$ cat config.mk
export PLATFORM = ihp-sg13g2
export DESIGN_NAME = ex_alu_dpath_arb
export DESIGN_NICKNAME = d
export VERILOG_FILES = /design/src/rtl/ex_alu_dpath_arb.sv
export SDC_FILE = /design/constraint.sdc
export NUM_CORES = 1
export LEC_CHECK = 0
export ABC_AREA = 1
export BUFFER_PORTS_ARGS = -buffer_cell sg13g2_buf_2
export CORE_AREA = 22 22 142 145
export DETAILED_ROUTE_END_ITERATION = 8
export DIE_AREA = 0 0 164 167
export PLACE_DENSITY_LB_ADDON = 0.25
export SYNTH_ARGS = -nofsm -noshare
export SYNTH_HDL_FRONTEND = slang
export SYNTH_SLANG_ARGS = --single-unit
$ cat constraint.sdc
create_clock -name clk -period 1.8 [get_ports clk]
set_input_delay 0.09 -clock clk [delete_from_list [all_inputs] [get_ports clk]]
set_output_delay 0.09 -clock clk [all_outputs]
set_load 0.05 [all_outputs]
$ cat src/rtl/ex_alu_dpath_arb.sv
// ex_alu_dpath_arb
// Shares one ALU datapath (adder/shifter/logic) between four requesters:
// 0 = rglr, 1 = bjp, 2 = agu, 3 = mdv. Single-cycle ops are granted
// round-robin and combinationally, so an op completes in the cycle it is
// granted. A requester can lock the datapath across cycles; a watchdog
// forces the lock free after MAX_LOCK consecutive locked cycles.
//
// Ports:
//   clk, rst             clock (rising edge), asynchronous active-high reset
//   req_valid[3:0]       per-requester request
//   req_ready[3:0]       per-requester grant, one-hot or zero (combinational)
//   req_lock[3:0]        keep the datapath after this handshake
//   req_op[i]            one-hot op per requester (passed through unchecked)
//   req_op1/req_op2[i]   operands per requester
//   dp_valid/op/op1/op2  granted op and operands, zero when nothing granted
//   dp_res               combinational datapath result
//   res                  dp_res broadcast; a requester qualifies it with its ready
//   locked, lock_owner   registered lock state and owner index
//   lock_err             one-cycle pulse after a watchdog forced release
module ex_alu_dpath_arb #(
    parameter int XLEN     = 32,
    parameter int OPW      = 11,
    parameter int MAX_LOCK = 40
) (
    input  logic                      clk,
    input  logic                      rst,
    input  logic [3:0]                req_valid,
    output logic [3:0]                req_ready,
    input  logic [3:0]                req_lock,
    input  logic [3:0][OPW-1:0]       req_op,
    input  logic [3:0][XLEN-1:0]      req_op1,
    input  logic [3:0][XLEN-1:0]      req_op2,
    output logic                      dp_valid,
    output logic [OPW-1:0]            dp_op,
    output logic [XLEN-1:0]           dp_op1,
    output logic [XLEN-1:0]           dp_op2,
    input  logic [XLEN-1:0]           dp_res,
    output logic [XLEN-1:0]           res,
    output logic                      locked,
    output logic [1:0]                lock_owner,
    output logic                      lock_err
);

    localparam int CW = $clog2(MAX_LOCK + 1);

    typedef enum logic [0:0] {
        ST_IDLE   = 1'b0,
        ST_LOCKED = 1'b1
    } state_t;

    state_t          state_r;
    logic [1:0]      rr_ptr_r;
    logic [1:0]      owner_r;
    logic [CW-1:0]   lock_cnt_r;
    logic            lock_err_r;

    logic [7:0]      rot8_s;
    logic [3:0]      rot_s;
    logic [1:0]      off_s;
    logic [1:0]      grant_idx_s;
    logic [3:0]      grant_s;
    logic            hs_s;
    logic            rel_s;
    logic            wd_s;
    logic [OPW-1:0]  mux_op_s;
    logic [XLEN-1:0] mux_op1_s;
    logic [XLEN-1:0] mux_op2_s;

    // Grant selection: rotated priority scan in IDLE, owner-only while LOCKED.
    always_comb begin
        // Bit k of rot_s is the request at index rr_ptr+k (mod 4).
        rot8_s      = {req_valid, req_valid} >> rr_ptr_r;
        rot_s       = rot8_s[3:0];
        off_s       = 2'd0;
        grant_idx_s = 2'd0;
        grant_s     = 4'b0000;
        if (rot_s[0]) begin
            off_s = 2'd0;
        end else if (rot_s[1]) begin
            off_s = 2'd1;
        end else if (rot_s[2]) begin
            off_s = 2'd2;
        end else begin
            off_s = 2'd3;
        end
        case (state_r)
            ST_IDLE: begin
                grant_idx_s = rr_ptr_r + off_s;
                if (|req_valid) begin
                    grant_s = 4'b0001 << grant_idx_s;
                end else begin
                    grant_s = 4'b0000;
                end
            end
            ST_LOCKED: begin
                grant_idx_s = owner_r;
                if (req_valid[owner_r]) begin
                    grant_s = 4'b0001 << owner_r;
                end else begin
                    grant_s = 4'b0000;
                end
            end
            default: begin
                grant_idx_s = 2'd0;
                grant_s     = 4'b0000;
            end
        endcase
    end

    // A grant is only ever given to a valid requester, so any grant is a handshake.
    assign hs_s  = |grant_s;
    assign rel_s = (state_r == ST_LOCKED) && hs_s && !req_lock[owner_r];
    // A release handshake in the limit cycle takes precedence over the watchdog.
    assign wd_s  = (state_r == ST_LOCKED) && (lock_cnt_r == CW'(MAX_LOCK - 1)) && !rel_s;

    // AND-OR datapath mux; ungranted lanes contribute zero so idle outputs stay quiet.
    always_comb begin
        mux_op_s  = '0;
        mux_op1_s = '0;
        mux_op2_s = '0;
        for (int i = 0; i < 4; i++) begin
            mux_op_s  = mux_op_s  | (req_op[i]  & {OPW{grant_s[i]}});
            mux_op1_s = mux_op1_s | (req_op1[i] & {XLEN{grant_s[i]}});
            mux_op2_s = mux_op2_s | (req_op2[i] & {XLEN{grant_s[i]}});
        end
    end

    // Lock FSM, round-robin pointer, watchdog counter and error pulse.
    always_ff @(posedge clk or posedge rst) begin
        if (rst) begin
            state_r    <= ST_IDLE;
            rr_ptr_r   <= 2'd0;
            owner_r    <= 2'd0;
            lock_cnt_r <= '0;
            lock_err_r <= 1'b0;
        end else begin
            case (state_r)
                ST_IDLE: begin
                    lock_err_r <= 1'b0;
                    if (hs_s) begin
                        rr_ptr_r <= grant_idx_s + 2'd1;
                        if (req_lock[grant_idx_s]) begin
                            state_r    <= ST_LOCKED;
                            owner_r    <= grant_idx_s;
                            lock_cnt_r <= '0;
                        end
                    end
                end
                ST_LOCKED: begin
                    if (rel_s) begin
                        state_r    <= ST_IDLE;
                        rr_ptr_r   <= owner_r + 2'd1;
                        lock_cnt_r <= '0;
                        lock_err_r <= 1'b0;
                    end else if (wd_s) begin
                        state_r    <= ST_IDLE;
                        rr_ptr_r   <= owner_r + 2'd1;
                        lock_cnt_r <= '0;
                        lock_err_r <= 1'b1;
                    end else begin
                        lock_err_r <= 1'b0;
                        if (lock_cnt_r != CW'(MAX_LOCK)) begin
                            lock_cnt_r <= lock_cnt_r + CW'(1);
                        end
                    end
                end
                default: begin
                    state_r    <= ST_IDLE;
                    lock_cnt_r <= '0;
                    lock_err_r <= 1'b0;
                end
            endcase
        end
    end

    assign req_ready  = grant_s;
    assign dp_valid   = hs_s;
    assign dp_op      = mux_op_s;
    assign dp_op1     = mux_op1_s;
    assign dp_op2     = mux_op2_s;
    assign res        = dp_res;
    assign locked     = (state_r == ST_LOCKED);
    assign lock_owner = owner_r;
    assign lock_err   = lock_err_r;

endmodule

$ cat ihp-sg13g2_excerpts/config.mk
# Some lines of ihp-sg13g2/config.mk
# A value set with ?= is a default, which the design's own settings replace.
export DONT_USE_CELLS += \
sg13g2_lgcp_1 \
sg13g2_sighold \
sg13g2_slgcp_1 \
sg13g2_dfrbp_2
export CORE_MARGIN ?= 17.5
export PLACE_DENSITY ?= 0.65
export MIN_ROUTING_LAYER    ?= Metal2
export MAX_ROUTING_LAYER    ?= Metal5
$ cat ihp-sg13g2_excerpts/tech.lef
# Some lines of ihp-sg13g2/lef/sg13g2_tech.lef
LAYER Metal1
  TYPE ROUTING ;
  DIRECTION HORIZONTAL ;
  PITCH 0.42 ;
  WIDTH 0.16 ;
END Metal1
LAYER Metal2
  TYPE ROUTING ;
  DIRECTION VERTICAL ;
  PITCH 0.48 ;
  WIDTH 0.20 ;
END Metal2
LAYER Metal3
  TYPE ROUTING ;
  DIRECTION HORIZONTAL ;
  PITCH 0.42 ;
  WIDTH 0.20 ;
END Metal3
LAYER Metal4
  TYPE ROUTING ;
  DIRECTION VERTICAL ;
  PITCH 0.48 ;
  WIDTH 0.20 ;
END Metal4
LAYER Metal5
  TYPE ROUTING ;
  DIRECTION HORIZONTAL ;
  PITCH 0.42 ;
  WIDTH 0.20 ;
END Metal5
# Some lines of ihp-sg13g2/lef/sg13g2_stdcell.lef
SITE CoreSite
  CLASS CORE ;
  SIZE 0.48 BY 3.78 ;
END CoreSite
$ cat ihp-sg13g2_excerpts/setRC.tcl
# Some lines of ihp-sg13g2/setRC.tcl
# Resistance in kohm and capacitance in pF, per um of wire. Final timing uses extracted values instead.
set_layer_rc -layer Metal2 -resistance 2.53519E-03 -capacitance 1.69121E-04
set_layer_rc -layer Metal3 -resistance 1.54329E-03 -capacitance 1.82832E-04
set_layer_rc -layer Metal4 -resistance 6.31424E-04 -capacitance 1.66454E-04
set_layer_rc -layer Metal5 -resistance 6.84051E-04 -capacitance 8.57431E-05
set_wire_rc -signal -resistance 2.07259E-03 -capacitance 1.73072E-04
set_wire_rc -clock -resistance 2.48603E-03 -capacitance 1.44812E-04
$ cat ihp-sg13g2_excerpts/cells.lib
/* An excerpt, not the whole library; the values are those that the flow read. Cells: for some kinds
   of gate, the type with the most instances after synthesis of run 1. Some cells of the worst setup
   path after synthesis of run 1 are included. Delay tables are given for some arcs of that path,
   cut to the rows and columns near its slews and loads. Everything else is left out. */
/* ihp-sg13g2/lib/sg13g2_stdcell_typ_1p20V_25C.lib */
library (sg13g2_stdcell_typ_1p20V_25C) {
  delay_model : table_lookup;
  capacitive_load_unit (1,pf);
  leakage_power_unit : "1pW";
  time_unit : "1ns";
  voltage_unit : "1V";
  input_threshold_pct_fall : 50;
  input_threshold_pct_rise : 50;
  nom_temperature : 25;
  nom_voltage : 1.2;
  output_threshold_pct_fall : 50;
  output_threshold_pct_rise : 50;
  slew_lower_threshold_pct_fall : 20;
  slew_lower_threshold_pct_rise : 20;
  slew_upper_threshold_pct_fall : 80;
  slew_upper_threshold_pct_rise : 80;
  operating_conditions (sg13g2_stdcell_typ_1p20V_25C) {
    process : 1;
    temperature : 25;
    voltage : 1.2;
  }
  lu_table_template (TIMING_DELAY_7x7ds1) {
    variable_1 : input_net_transition;
    variable_2 : total_output_net_capacitance;
  }
  cell (sg13g2_a22oi_1) {
    area : 10.8486;
    cell_leakage_power : 138.865;
    pin (Y) {
      direction : "output";
      function : "!((A1*A2)+(B1*B2))";
      max_capacitance : 0.3;
    }
    pin (A1) {
      direction : "input";
      capacitance : 0.00310361;
      rise_capacitance : 0.00308057;
      fall_capacitance : 0.00312665;
    }
    pin (A2) {
      direction : "input";
      capacitance : 0.00309569;
      rise_capacitance : 0.00314706;
      fall_capacitance : 0.00304433;
    }
    pin (B1) {
      direction : "input";
      capacitance : 0.00303787;
      rise_capacitance : 0.00317505;
      fall_capacitance : 0.0029007;
    }
    pin (B2) {
      direction : "input";
      capacitance : 0.00301539;
      rise_capacitance : 0.00307879;
      fall_capacitance : 0.002952;
    }
  }
  cell (sg13g2_buf_1) {
    area : 7.2576;
    cell_leakage_power : 110.317;
    pin (X) {
      direction : "output";
      function : "A";
      max_capacitance : 0.3;
      timing () {
        related_pin : "A";
        timing_sense : positive_unate;
        timing_type : combinational;
        cell_fall (TIMING_DELAY_7x7ds1) {
          index_1 ("0.0186, 0.0966");
          index_2 ("0.0234, 0.039, 0.0648, 0.108");
          values ( \
            "0.107891, 0.142774, 0.200168, 0.296146", \
            "0.142136, 0.177085, 0.234525, 0.330515" \
          );
        }
      }
    }
    pin (A) {
      direction : "input";
      capacitance : 0.00226339;
      rise_capacitance : 0.00229273;
      fall_capacitance : 0.00223405;
    }
  }
  cell (sg13g2_dfrbpq_1) {
    area : 48.9888;
    pin (Q) {
      direction : "output";
      function : "IQ";
      max_capacitance : 0.3;
      timing () {
        related_pin : "CLK";
        timing_sense : non_unate;
        timing_type : rising_edge;
        cell_rise (TIMING_DELAY_7x7ds1) {
          index_1 ("0.0186, 0.0966");
          index_2 ("0.001, 0.0234");
          values ( \
            "0.156312, 0.221556", \
            "0.193883, 0.259702" \
          );
        }
      }
    }
    pin (CLK) {
      direction : "input";
      capacitance : 0.00276968;
      rise_capacitance : 0.00296935;
      fall_capacitance : 0.00253673;
    }
    pin (D) {
      direction : "input";
      capacitance : 0.00141962;
      rise_capacitance : 0.00140953;
      fall_capacitance : 0.00142972;
    }
    pin (RESET_B) {
      direction : "input";
      capacitance : 0.00508666;
      rise_capacitance : 0.00509659;
      fall_capacitance : 0.00507838;
    }
    ff (IQ,IQN) {
      clear : "RESET_B'";
      clocked_on : "CLK";
      next_state : "D";
    }
  }
  cell (sg13g2_nand2_1) {
    area : 7.2576;
    cell_leakage_power : 81.2456;
    pin (Y) {
      direction : "output";
      function : "!(A*B)";
      max_capacitance : 0.3;
      timing () {
        related_pin : "A";
        timing_sense : negative_unate;
        timing_type : combinational;
        cell_rise (TIMING_DELAY_7x7ds1) {
          index_1 ("0.0186, 0.0966, 0.174, 0.3294");
          index_2 ("0.001, 0.0234, 0.039");
          values ( \
            "0.022718, 0.0868603, 0.130096", \
            "0.0437056, 0.129513, 0.174291", \
            "0.0541793, 0.163308, 0.213434", \
            "0.0673349, 0.215685, 0.278617" \
          );
        }
      }
    }
    pin (A) {
      direction : "input";
      capacitance : 0.00288593;
      rise_capacitance : 0.00292764;
      fall_capacitance : 0.00284422;
    }
    pin (B) {
      direction : "input";
      capacitance : 0.00297812;
      rise_capacitance : 0.00309603;
      fall_capacitance : 0.0028602;
    }
  }
  cell (sg13g2_nand2_2) {
    area : 10.8864;
    pin (Y) {
      direction : "output";
      function : "!(A*B)";
      max_capacitance : 0.6;
      timing () {
        related_pin : "A";
        timing_sense : negative_unate;
        timing_type : combinational;
        cell_fall (TIMING_DELAY_7x7ds1) {
          index_1 ("0.0186, 0.0966");
          index_2 ("0.001, 0.0468");
          values ( \
            "0.027759, 0.128487", \
            "0.0486642, 0.169885" \
          );
        }
      }
    }
    pin (A) {
      direction : "input";
      capacitance : 0.00559162;
      rise_capacitance : 0.00568422;
      fall_capacitance : 0.00549903;
    }
    pin (B) {
      direction : "input";
      capacitance : 0.00571313;
      rise_capacitance : 0.00595231;
      fall_capacitance : 0.00547395;
    }
  }
  cell (sg13g2_nand3_1) {
    area : 9.072;
    pin (Y) {
      direction : "output";
      function : "!(A*B*C)";
      max_capacitance : 0.3;
      timing () {
        related_pin : "B";
        timing_sense : negative_unate;
        timing_type : combinational;
        cell_rise (TIMING_DELAY_7x7ds1) {
          index_1 ("0.0186, 0.0966");
          index_2 ("0.001, 0.0234");
          values ( \
            "0.0295372, 0.0930953", \
            "0.057047, 0.136423" \
          );
        }
      }
    }
    pin (A) {
      direction : "input";
      capacitance : 0.00287977;
      rise_capacitance : 0.00291574;
      fall_capacitance : 0.0028438;
    }
    pin (B) {
      direction : "input";
      capacitance : 0.00300949;
      rise_capacitance : 0.00311491;
      fall_capacitance : 0.00290407;
    }
    pin (C) {
      direction : "input";
      capacitance : 0.00297917;
      rise_capacitance : 0.00310025;
      fall_capacitance : 0.00285809;
    }
  }
  cell (sg13g2_nor2_1) {
    area : 7.2576;
    pin (Y) {
      direction : "output";
      function : "!(A+B)";
      max_capacitance : 0.3;
      timing () {
        related_pin : "A";
        timing_sense : negative_unate;
        timing_type : combinational;
        cell_fall (TIMING_DELAY_7x7ds1) {
          index_1 ("0.0186, 0.0966, 0.174");
          index_2 ("0.001, 0.0234");
          values ( \
            "0.025147, 0.0766595", \
            "0.0514367, 0.123247", \
            "0.0665129, 0.158645" \
          );
        }
      }
    }
    pin (A) {
      direction : "input";
      capacitance : 0.00304068;
      rise_capacitance : 0.00301218;
      fall_capacitance : 0.00306918;
    }
    pin (B) {
      direction : "input";
      capacitance : 0.00291906;
      rise_capacitance : 0.00299277;
      fall_capacitance : 0.00284534;
    }
  }
  cell (sg13g2_nor2b_1) {
    area : 9.072;
    pin (Y) {
      direction : "output";
      function : "!(A+!B_N)";
      max_capacitance : 0.3;
      timing () {
        related_pin : "A";
        timing_sense : negative_unate;
        timing_type : combinational;
        cell_rise (TIMING_DELAY_7x7ds1) {
          index_1 ("0.0186, 0.0966");
          index_2 ("0.001, 0.0234");
          values ( \
            "0.035322, 0.168088", \
            "0.0582541, 0.20336" \
          );
        }
      }
    }
    pin (A) {
      direction : "input";
      capacitance : 0.00292348;
      rise_capacitance : 0.00299738;
      fall_capacitance : 0.00284958;
    }
    pin (B_N) {
      direction : "input";
      capacitance : 0.00226593;
      rise_capacitance : 0.00229613;
      fall_capacitance : 0.00223574;
    }
  }
}
# The excerpt's cells in the synthesized netlist of run 1
# lib_cell n total_area_um2
set synth_cells_by_type {}
lappend synth_cells_by_type {nand2_1 141 1023.3}
lappend synth_cells_by_type {a22oi_1 122 1323.5}
lappend synth_cells_by_type {buf_1 57 413.7}
lappend synth_cells_by_type {nand3_1 43 390.1}
lappend synth_cells_by_type {nor2_1 18 130.6}
lappend synth_cells_by_type {nand2_2 14 152.4}
lappend synth_cells_by_type {dfrbpq_1 12 587.9}
lappend synth_cells_by_type {nor2b_1 3 27.2}
lappend synth_cells_by_type {{other types (17)} 59 558.8}
lappend synth_cells_by_type {total 469 4607.6}

# Slew, load and delay along the worst setup path after synthesis of run 1
# Ideal clock, no wire load.
dict set report synth_launch {
  path_type {reg-to-output}
  launch_clock_arrival_ns 0.0000
}
# lib_cell pins edges input_transition_ns fanout output_load_pF cell_delay_ns t_out_ns
set synth_path_arcs {}
lappend synth_path_arcs {dfrbpq_1 {CLK -> Q} {rise -> rise} 0.0000 1 0.0087 0.1698 0.1698}
lappend synth_path_arcs {buf_8 {A -> X} {rise -> rise} 0.0467 9 0.0389 0.0844 0.2542}
lappend synth_path_arcs {nor2_1 {A -> Y} {rise -> fall} 0.0339 1 0.0028 0.0349 0.2891}
lappend synth_path_arcs {nor2b_1 {A -> Y} {fall -> rise} 0.0230 1 0.0057 0.0645 0.3536}
lappend synth_path_arcs {nand2_2 {A -> Y} {rise -> fall} 0.0661 2 0.0057 0.0520 0.4056}
lappend synth_path_arcs {nand2_1 {A -> Y} {fall -> rise} 0.0381 1 0.0057 0.0425 0.4481}
lappend synth_path_arcs {nand2_2 {A -> Y} {rise -> fall} 0.0400 2 0.0083 0.0506 0.4986}
lappend synth_path_arcs {nand2_2 {A -> Y} {fall -> rise} 0.0408 2 0.0086 0.0379 0.5365}
lappend synth_path_arcs {nand2_2 {A -> Y} {rise -> fall} 0.0361 4 0.0116 0.0568 0.5933}
lappend synth_path_arcs {nand2_1 {A -> Y} {fall -> rise} 0.0491 1 0.0057 0.0461 0.6394}
lappend synth_path_arcs {nand2_2 {A -> Y} {rise -> fall} 0.0390 3 0.0113 0.0570 0.6964}
lappend synth_path_arcs {nand3_1 {B -> Y} {fall -> rise} 0.0488 1 0.0057 0.0548 0.7512}
lappend synth_path_arcs {nand2_2 {A -> Y} {rise -> fall} 0.0559 5 0.0144 0.0701 0.8212}
lappend synth_path_arcs {buf_1 {A -> X} {fall -> fall} 0.0601 10 0.0277 0.1357 0.9570}
lappend synth_path_arcs {buf_1 {A -> X} {fall -> fall} 0.0929 10 0.0757 0.2571 1.2141}
lappend synth_path_arcs {nand2_1 {A -> Y} {fall -> rise} 0.2367 1 0.0031 0.0712 1.2853}
lappend synth_path_arcs {nand3_1 {C -> Y} {rise -> fall} 0.0606 1 0.0500 0.3682 1.6534}
dict set report synth_path_end {
  arrival_time_ns 1.6534
  t_required_ns 1.7100
  setup_slack_ns 0.0566
}

==> metrics, run 1 <==
Placement Cell Area=about 0.0083 mm²; Syn Inst Count=469; Area contributors post-synth=a22oi_1 (29%), nand2_1 (22%), dfrbpq_1 (13%); mux share of post-synthesis cell area=less than 1%; Area Overhead vs Synth=123%; Seq/Total Area, Yosys=between 10 and 15%; Die Wd=164 µm; first-pass GRT wire length=42.2 mm; Mapped Nets=811; Final Skew=1.32 ps; CP startpoint kind=flop; WL/cell=between 30 and 40 µm; H-tree depth=1; DIE AREA=0.0274 mm²; Die Y=167 µm; final wirelength=35.2 mm; GRT overflow=0; largest net degree at the start of global routing=9; IO Pins=458; Root Driver=buf_4; drt first pass iters=5; RSZ-0062 raised after global routing=true; CTS tree=built; # placed instances=858; Total GRT Usage=14.2%; most frequent cell after synthesis=nand2_1; Starting Density=31.9%; remaining antenna violation count=0; critical path type=flop to output port; standard-cell row count=32; vias post-DR=5600; YS warnings=1; post-layout minimum cycle time=1960 ps; largest family of logic cells by synthesized area=simple AND/OR/NAND/NOR gates; max-fanout violation count=0; max cap viols=0; setup violators final=25; syn avg cell area=9.83 µm²; Sink Count=12; outcome=finished with violations; post-synth top area cell=a22oi_1; worst endpoint required time=1710 ps; clock-pin slew on the worst setup and hold paths=roughly 40 ps; compound-cell area share of the yosys netlist=31.1%; CTS buffer count=3; Peak Freq=511 MHz; Post-Layout Cell Count=889; Clock Latency Late Sink=170 ps; Worst Slack Setup Final=-157 ps; crit share post-route=109%; HPWL after detailed placement=approximately 28 mm; fraction of layout cells with a size suffix above 1=61.6%; core area=0.0145 mm²; DRC violations left=0; crit path DAT=1870 ps; CP Capture Type=output port; Inserted Diodes=0; vias in the first global route=4908; tap cells=0; Slew Limit Fails=0; Hold Fails Final Rpt=0; fin area=0.0103 mm²; Hold WC Path Type=primary input to output port; IO buf count=393; Post-CTS Hold Fix Bufs=0; Main synth FF type=dfrbpq_1; initial antenna violation count=0; simple-gate share of the synthesized area=41.2%; post-synth top area share=28.7%; hold slack=180 ps; max_slew headroom=between 80% and 90%; cell area after synthesis=roughly 0.0046 mm²; CTS max path bufs=2; synthesis-stage register bit count=12; Nets=1233; GP Congestion=~0.74; post-synthesis xor/xnor area fraction=0.945%; Vias/cell=6.30; Worst-Margin Slew=368 ps; Commonest cells post-synth=nand2_1 (141), a22oi_1 (122), buf_1 (57), nand3_1 (43), nor2_1 (18); initial DRC count=661; failing checks=setup timing; Synth cell types=25; largest fanout on the critical path=8; YS chip area=0.00461 mm²
-- layout by cell type, fill, tap and decap left out, drive strengths merged --
cell    Yosys  routed
dfrbpq     12      12
nor4        2       2
nor2       24      24
inv        18      18
nand2     155     155
nand2b      3       3
nand3b      3       3
a21oi       4       4
a221oi      1       1
mux2        1       1
xnor2       3       3
nor3        1       1
a22oi     122     122
nand4       1       1
buf        67     487
nand3      43      43
o21ai       6       6
nor2b       3       3
-- area by class of cell --
| type | instances | area [µm²] |
|---|---|---|
| Timing Repair Buffer | 484 | 5930 |
| Clock buffer | 3 | 43.5 |
| Sequential cell | 12 | 590 |
| Inverter | 18 | 105 |
| Fill cell | 660 | 4150 |
| Multi-Input combinational cell | 372 | 3630 |
-- cells by family (layout without fill, tap and decap cells) --
group	count (synthesis)	in the layout
xor gates and xnor gates	3	3
buffers and inverters	85	505
and+or+nand+nor	235	235
muxes	1	1
AOI/OAI and AO/OA	133	133
DFF	12	12
-- critical path, stage by stage (launching register included) --
cell and delay [ps]:
dfrbpq_2 240, inv_4 50, nand2_2 30, nand2_2 70, nor2_2 80, nand2_2 70, nand2_2 50, nand3_1 100
nand2_2 70, nor2_2 60, nand2_2 40, nand2_2 140, buf_8 150, buf_16 90, a22oi_1 130, nand3_1 190
buf_8 140
-- per-layer routing --
layer | part of all wire [%] | track usage (%) | wire length, µm | up-vias
Metal1 | - | - | - | 2494
Metal2 | 47 | 35.0 | 16700 | 2692
Metal3 | 44 | 22.6 | 15300 | 404
Metal4 | 8.6 | 0.361 | 3040 | 10
Metal5 | 0.38 | 0.0653 | 133 | -
-- timing repair --
| item | in CTS | in global routing |
|---|---|---|
| gates resized for setup | 68 | 227 |
| setup buffers | 8 | 22 |
| endpoints found under the setup margin | 80 | 89 |
| pin swaps | 3 | 32 |
-- worst paths after layout --
path	from	end	slack (ps)	cells past startpoint
max	rr_ptr_r[0]$_DFFE_PP0P_	dp_op2[30]	-160	16
min	dp_res[0]	res[0]	180	0
max in group asynchronous	rst	lock_err$_DFF_PP0_	1280	3
min in group asynchronous	rst	rr_ptr_r[0]$_DFFE_PP0P_	220	2
max reg2reg	rr_ptr_r[0]$_DFFE_PP0P_	lock_cnt_r[3]$_DFFE_PP0P_	-20	21
min reg2reg	lock_cnt_r[5]$_DFFE_PP0P_	lock_cnt_r[5]$_DFFE_PP0P_	300	2
-- flip-flops by register name, summed over array words and instances (netlist names) --
| register | cells |
|---|---|
| lock_cnt_r | 6 |
| lock_err | 1 |
| locked | 1 |
| lock_owner | 2 |
| rr_ptr_r | 2 |
-- stage by stage --
step	setup WS, ps	util (%)	setup TNS [ps]
2_1_floorplan	56.6	-	0
3_3_place_gp	65.6	57.1	0
3_5_place_dp	-1.95	57.1	-1.95
4_1_cts	-1.99	60.1	-1.99
5_1_grt	-243	71.3	-9130
6_report	-157	71.3	-641
Power of run 1 is not shown: default switching activity piles up to over one toggle a cycle in this logic, so the estimate is an artifact.
==> run 2: changes to the inputs <==
--- a/config.mk
+++ b/config.mk
@@ -11,6 +11,7 @@
 export DETAILED_ROUTE_END_ITERATION = 8
 export DIE_AREA = 0 0 164 167
 export PLACE_DENSITY_LB_ADDON = 0.25
+export REMOVE_ABC_BUFFERS = 1
 export SYNTH_ARGS = -nofsm -noshare
 export SYNTH_HDL_FRONTEND = slang
 export SYNTH_SLANG_ARGS = --single-unit
==> metrics, run 2 (synthesis gave the netlist of run 1 again) <==
outcome=finished with violations (unchanged); failing checks=setup timing (unchanged); Sink Count=12 (unchanged); Final Skew=4.95 ps (was 1.32 ps); tap cells=0 (unchanged); Root Driver=buf_4 (unchanged); HPWL after detailed placement=28.8 mm (was 28.0 mm); CTS tree=built (unchanged); Layout fillers=740 (was 660); Clock Latency Late Sink=170 ps (about the same); hold slack=181 ps (was 180 ps); initial antenna violation count=0 (unchanged); fin area=0.00983 mm² (was 0.0103 mm²); Die Wd=164 µm (unchanged); Worst-Margin Slew=300 ps (was 368 ps); Hold Fails Final Rpt=0 (unchanged); Total GRT Usage=14.9% (was 14.2%); GRT overflow=0 (unchanged); Inserted Diodes=0 (unchanged); max-fanout violation count=0 (unchanged); initial DRC count=361 (was 661); final core utilization=68.0% (was 71.3%); IO Pins=458 (unchanged); Vias/cell=6.29 (was 6.30); Post-Layout Cell Count=881 (was 889); Die Y=167 µm (unchanged); Hold WC Path Type=primary input to output port (unchanged); vias post-DR=5543 (was 5600); Metal3 WL=15.0 mm (was 15.3 mm); Area Overhead vs Synth=113% (was 123%); max_slew headroom=88.0% (was 85.3%); Worst Slack Setup Final=-69.6 ps (was -157 ps); CP startpoint kind=flop (unchanged); flip-flop count of the largest register after layout=6 (unchanged); DRC violations left=0 (unchanged); DRT Metal2 WL=15.6 mm (was 16.7 mm); largest fanout on the critical path=8 (unchanged); leading cell type in the layout, fill and taps excluded=buf_2 (unchanged); IO buf count=393 (unchanged); Reg2Reg Setup Slack=50 ps (was -20 ps); # placed instances=859 (was 858); crit share post-route=104% (was 109%); setup violators final=5 (was 25); max cap viols=0 (unchanged); Peak Freq=535 MHz (was 511 MHz); WL/cell=39.0 µm (was 39.6 µm); remaining antenna violation count=0 (unchanged); vias in the first global route=5183 (was 4908); GP Congestion=0.780 (was 0.739); critical path type=flop to output port (unchanged); largest net degree at the start of global routing=9 (unchanged); standard-cell row count=32 (unchanged); drt first pass iters=5 (unchanged); clock-pin slew on the worst setup and hold paths=40 ps (about the same); DIE AREA=0.0274 mm² (unchanged); fraction of layout cells with a size suffix above 1=57.0% (was 61.6%); CTS buffer count=3 (unchanged); most frequent cells in the layout=buf_2 (335), a22oi_1 (122), nand2_1 (121) (was buf_2 (336), a22oi_1 (122), buf_8 (83)); post-layout minimum cycle time=1870 ps (was 1960 ps); worst endpoint required time=1710 ps (about the same); Largest Register=lock_cnt_r (unchanged); RSZ-0062 raised after global routing=true (unchanged); crit path DAT=1780 ps (was 1870 ps); Nets=1225 (was 1233); H-tree depth=1 (unchanged); first-pass GRT wire length=43.6 mm (was 42.2 mm); CP Capture Type=output port (unchanged); CTS max path bufs=2 (unchanged); routed wl Metal4=3.38 mm (was 3.04 mm); final wirelength=34.3 mm (was 35.2 mm); Starting Density=31.9% (unchanged); Slew Limit Fails=0 (unchanged); Placement Cell Area=0.00822 mm² (was 0.00826 mm²); core area=0.0145 mm² (unchanged)
run 2: worst max-delay path, cell delays in order (launching register included):
cell,delay [ps]
dfrbpq_2,240
inv_4,50
nor2_2,40
inv_1,40
nand2_2,40
inv_1,40
nor2_1,80
nand2_2,70
inv_1,50
nand2_2,60
nand2_2,50
nor2_2,50
nand2_1,60
nand2_2,90
buf_4,120
buf_2,110
a22oi_1,110
nand3_1,170
buf_8,140
run 2: layer usage:
layer   track usage [%]  vias to the layer above  part of all wire (%)
Metal5            0.379                        -                   1.1
Metal4             1.44                       28                   9.8
Metal3             24.9                      416                    44
Metal2             33.9                     2614                    45
Metal1                -                     2485                     -
run 2: repair_timing:
item	CTS	global route
resized for setup	53	171
setup endpoints to repair	75	86
hold buffers	0	0
endpoints found under the hold margin	0	0
setup buffers	1	18
pin swaps	1	46
run 2: area by class of cell:
type	count	area (µm²)	share of cell area, %
clock buffer	3	43.5	0.443
inverter	18	103	1.05
multi-input combinational	372	3490	35.5
sequential	12	591	6.02
timing repair buffer	476	5600	57.0
run 2: path summary, 6_finish.rpt:
check | start | endpoint | cells after the start
max | rr_ptr_r[0]$_DFFE_PP0P_ | dp_op2[15] | 18
min | dp_res[10] | res[10] | 0
max reg2reg | rr_ptr_r[0]$_DFFE_PP0P_ | lock_cnt_r[5]$_DFFE_PP0P_ | 21
min reg2reg | lock_cnt_r[3]$_DFFE_PP0P_ | lock_cnt_r[3]$_DFFE_PP0P_ | 2
max in group asynchronous | rst | lock_err$_DFF_PP0_ | 3
min in group asynchronous | rst | lock_cnt_r[5]$_DFFE_PP0P_ | 2
run 2: stage by stage:
stage | setup WS (ps) | TNS, ps
after detailed placement | 28.6 | 0
after CTS | -16.4 | -21.7
after global placement | 70.4 | 0
after floorplan | -616 | -27840
after global routing | -175 | -6290
final | -69.6 | -219
Power of run 2 is left out for the same reason.
==> run 3: changes to the inputs <==
--- a/config.mk
+++ b/config.mk
@@ -7,11 +7,13 @@
 export LEC_CHECK = 0
 export ABC_AREA = 1
 export BUFFER_PORTS_ARGS = -buffer_cell sg13g2_buf_2
-export CORE_AREA = 22 22 142 145
+export CORE_AREA = 22 22 138 141
 export DETAILED_ROUTE_END_ITERATION = 8
-export DIE_AREA = 0 0 164 167
+export DIE_AREA = 0 0 160 163
+export GPL_TIMING_DRIVEN = 0
 export PLACE_DENSITY_LB_ADDON = 0.25
 export REMOVE_ABC_BUFFERS = 1
+export SKIP_LAST_GASP = 1
 export SYNTH_ARGS = -nofsm -noshare
 export SYNTH_HDL_FRONTEND = slang
 export SYNTH_SLANG_ARGS = --single-unit
==> constraint.sdc (replaced) <==
create_clock -name clk -period 2.2 [get_ports clk]
set_input_delay 0.11 -clock clk [delete_from_list [all_inputs] [get_ports clk]]
set_output_delay 0.11 -clock clk [all_outputs]
set_load 0.05 [all_outputs]
==> metrics, run 3 (synthesis gave the netlist of run 1 again) <==
final core utilization=61.7% (was 68.0%); Die Y=163 µm (was 167 µm); DRT Metal2 WL=15.0 mm (was 15.6 mm); Hold WC Path Type=primary input to output port (unchanged); worst endpoint required time=2090 ps (was 1710 ps); CP top delay family=buffers and inverters (was simple AND/OR/NAND/NOR gates); CTS buffer count=3 (unchanged); leading cell type in the layout, fill and taps excluded=buf_2 (unchanged); Total GRT Usage=16.3% (was 14.9%); Metal3 WL=15.7 mm (was 15.0 mm); initial DRC count=312 (was 361); Root Driver=buf_4 (unchanged); GP Congestion=0.807 (was 0.780); Slew Limit Fails=0 (unchanged); routed wl Metal4=2.66 mm (was 3.38 mm); max cap viols=0 (unchanged); post-layout minimum cycle time=2110 ps; Largest Register=lock_cnt_r (unchanged); Starting Density=34.0% (was 31.9%); Peak Freq=474 MHz; H-tree depth=1 (unchanged); Max stage delay on crit path=200 ps (was 240 ps); standard-cell row count=31 (was 32); Vias/cell=6.24 (was 6.29); IO Pins=458 (unchanged); Die Wd=160 µm (was 164 µm); Area Overhead vs Synth=81.2% (was 113%); CP max stage cell=dfrbpq_1 (was dfrbpq_2); most frequent cells in the layout=buf_2 (403), nand2_1 (140), a22oi_1 (122) (was buf_2 (335), a22oi_1 (122), nand2_1 (121)); Post-CTS Hold Fix Bufs=0 (unchanged); drt first pass iters=4 (was 5); Sink Count=12 (unchanged); outcome=completed (was finished with violations); tap cells=0 (unchanged); GRT overflow=0 (unchanged); largest fanout on the critical path=8 (unchanged); Placement Cell Area=0.00806 mm² (was 0.00822 mm²); initial antenna violation count=0 (unchanged); Worst-Margin Slew=303 ps (was 300 ps); max-fanout violation count=0 (unchanged); Reg2Reg Setup Slack=270 ps (was 50 ps); remaining antenna violation count=0 (unchanged); Clock Latency Late Sink=170 ps (about the same); final wirelength=33.6 mm (was 34.3 mm); DIE AREA=0.0261 mm² (was 0.0274 mm²); crit path DAT=2000 ps (was 1780 ps); Nets=1200 (was 1225); CP startpoint kind=flop (unchanged); cells along the critical path=buf_8, inv_4, nor2_2, inv_1, nand2_2, nand2_1, nand2_2, nand3_1, a21oi_2, nand3_1, nand2_2, buf_2, buf_4, buf_2, buf_2, nand2_1, nand3_1, buf_4 (was inv_4, nor2_2, inv_1, nand2_2, inv_1, nor2_1, nand2_2, inv_1, nand2_2, nand2_2, nor2_2, nand2_1, nand2_2, buf_4, buf_2, a22oi_1, nand3_1, buf_8); vias post-DR=5341 (was 5543); Inserted Diodes=0 (unchanged); WL/cell=39.3 µm (was 39.0 µm); IO buf count=393 (unchanged); Final Skew=3.55 ps (was 4.95 ps); hold slack=221 ps (was 181 ps); max_slew headroom=87.9% (was 88.0%); CTS tree=built (unchanged); DRC violations left=0 (unchanged); CP Capture Type=output port (unchanged); TNS Setup=0 ps (was -219 ps); crit path buf inv count=8 (was 7); crit share post-route=95.9%; largest net degree at the start of global routing=9 (unchanged); CTS max path bufs=2 (unchanged); HPWL after detailed placement=30.1 mm (was 28.8 mm); critical path type=flop to output port (unchanged); core area=0.0136 mm² (was 0.0145 mm²); setup violators final=0 (was 5); fin area=0.00836 mm² (was 0.00983 mm²); flip-flop count of the largest register after layout=6 (unchanged); vias in the first global route=5203 (was 5183); first-pass GRT wire length=44.8 mm (was 43.6 mm); clock-pin slew on the worst setup and hold paths=40 ps (about the same); Hold Fails Final Rpt=0 (unchanged); fraction of layout cells with a size suffix above 1=53.2% (was 57.0%)
-- run 3: path summary, 6_finish.rpt --
| kind | start | cells after the start | to |
|---|---|---|---|
| worst max-delay path | rr_ptr_r[0]$_DFFE_PP0P_ | 18 | dp_op2[1] |
| min in group asynchronous | rst | 3 | lock_owner[1]$_DFFE_PP0P_ |
| max in group asynchronous | rst | 3 | lock_cnt_r[5]$_DFFE_PP0P_ |
| worst min register to register | lock_cnt_r[5]$_DFFE_PP0P_ | 2 | lock_cnt_r[5]$_DFFE_PP0P_ |
| worst max register to register | rr_ptr_r[0]$_DFFE_PP0P_ | 20 | lock_cnt_r[3]$_DFFE_PP0P_ |
| worst min-delay path | dp_res[10] | 0 | res[10] |
-- run 3: per-stage QoR --
stage          instances  setup WS (ps)
6_report             856           90.9
5_1_grt              856          -23.3
4_1_cts              854          -1.56
3_5_place_dp         851           -118
3_3_place_gp         795           -481
2_1_floorplan        402           -216
-- run 3: layer usage --
metal / vias to the layer above / global-route usage (%) / share of wire (%)
Metal1: 2431 / - / -
Metal5: - / 0.229 / 0.71
Metal3: 326 / 27.4 / 47
Metal2: 2566 / 36.6 / 45
Metal4: 18 / 2.17 / 7.9
-- run 3: repair_timing --
item | in CTS | in global routing
setup buffers | 0 | 2
gates resized for setup | 20 | 45
setup endpoints to repair | 59 | 71
pin swaps | 0 | 5
endpoints found under the hold margin | 0 | 0
-- run 3: area by class of cell --
class	instances	area, µm²
Clock buffer	3	43.5
Timing Repair Buffer	451	4210
Inverter	18	103
Multi-Input combinational cell	372	3410
Fill cell	813	5200
Sequential cell	12	588
Power of run 3 is left out for the same reason.
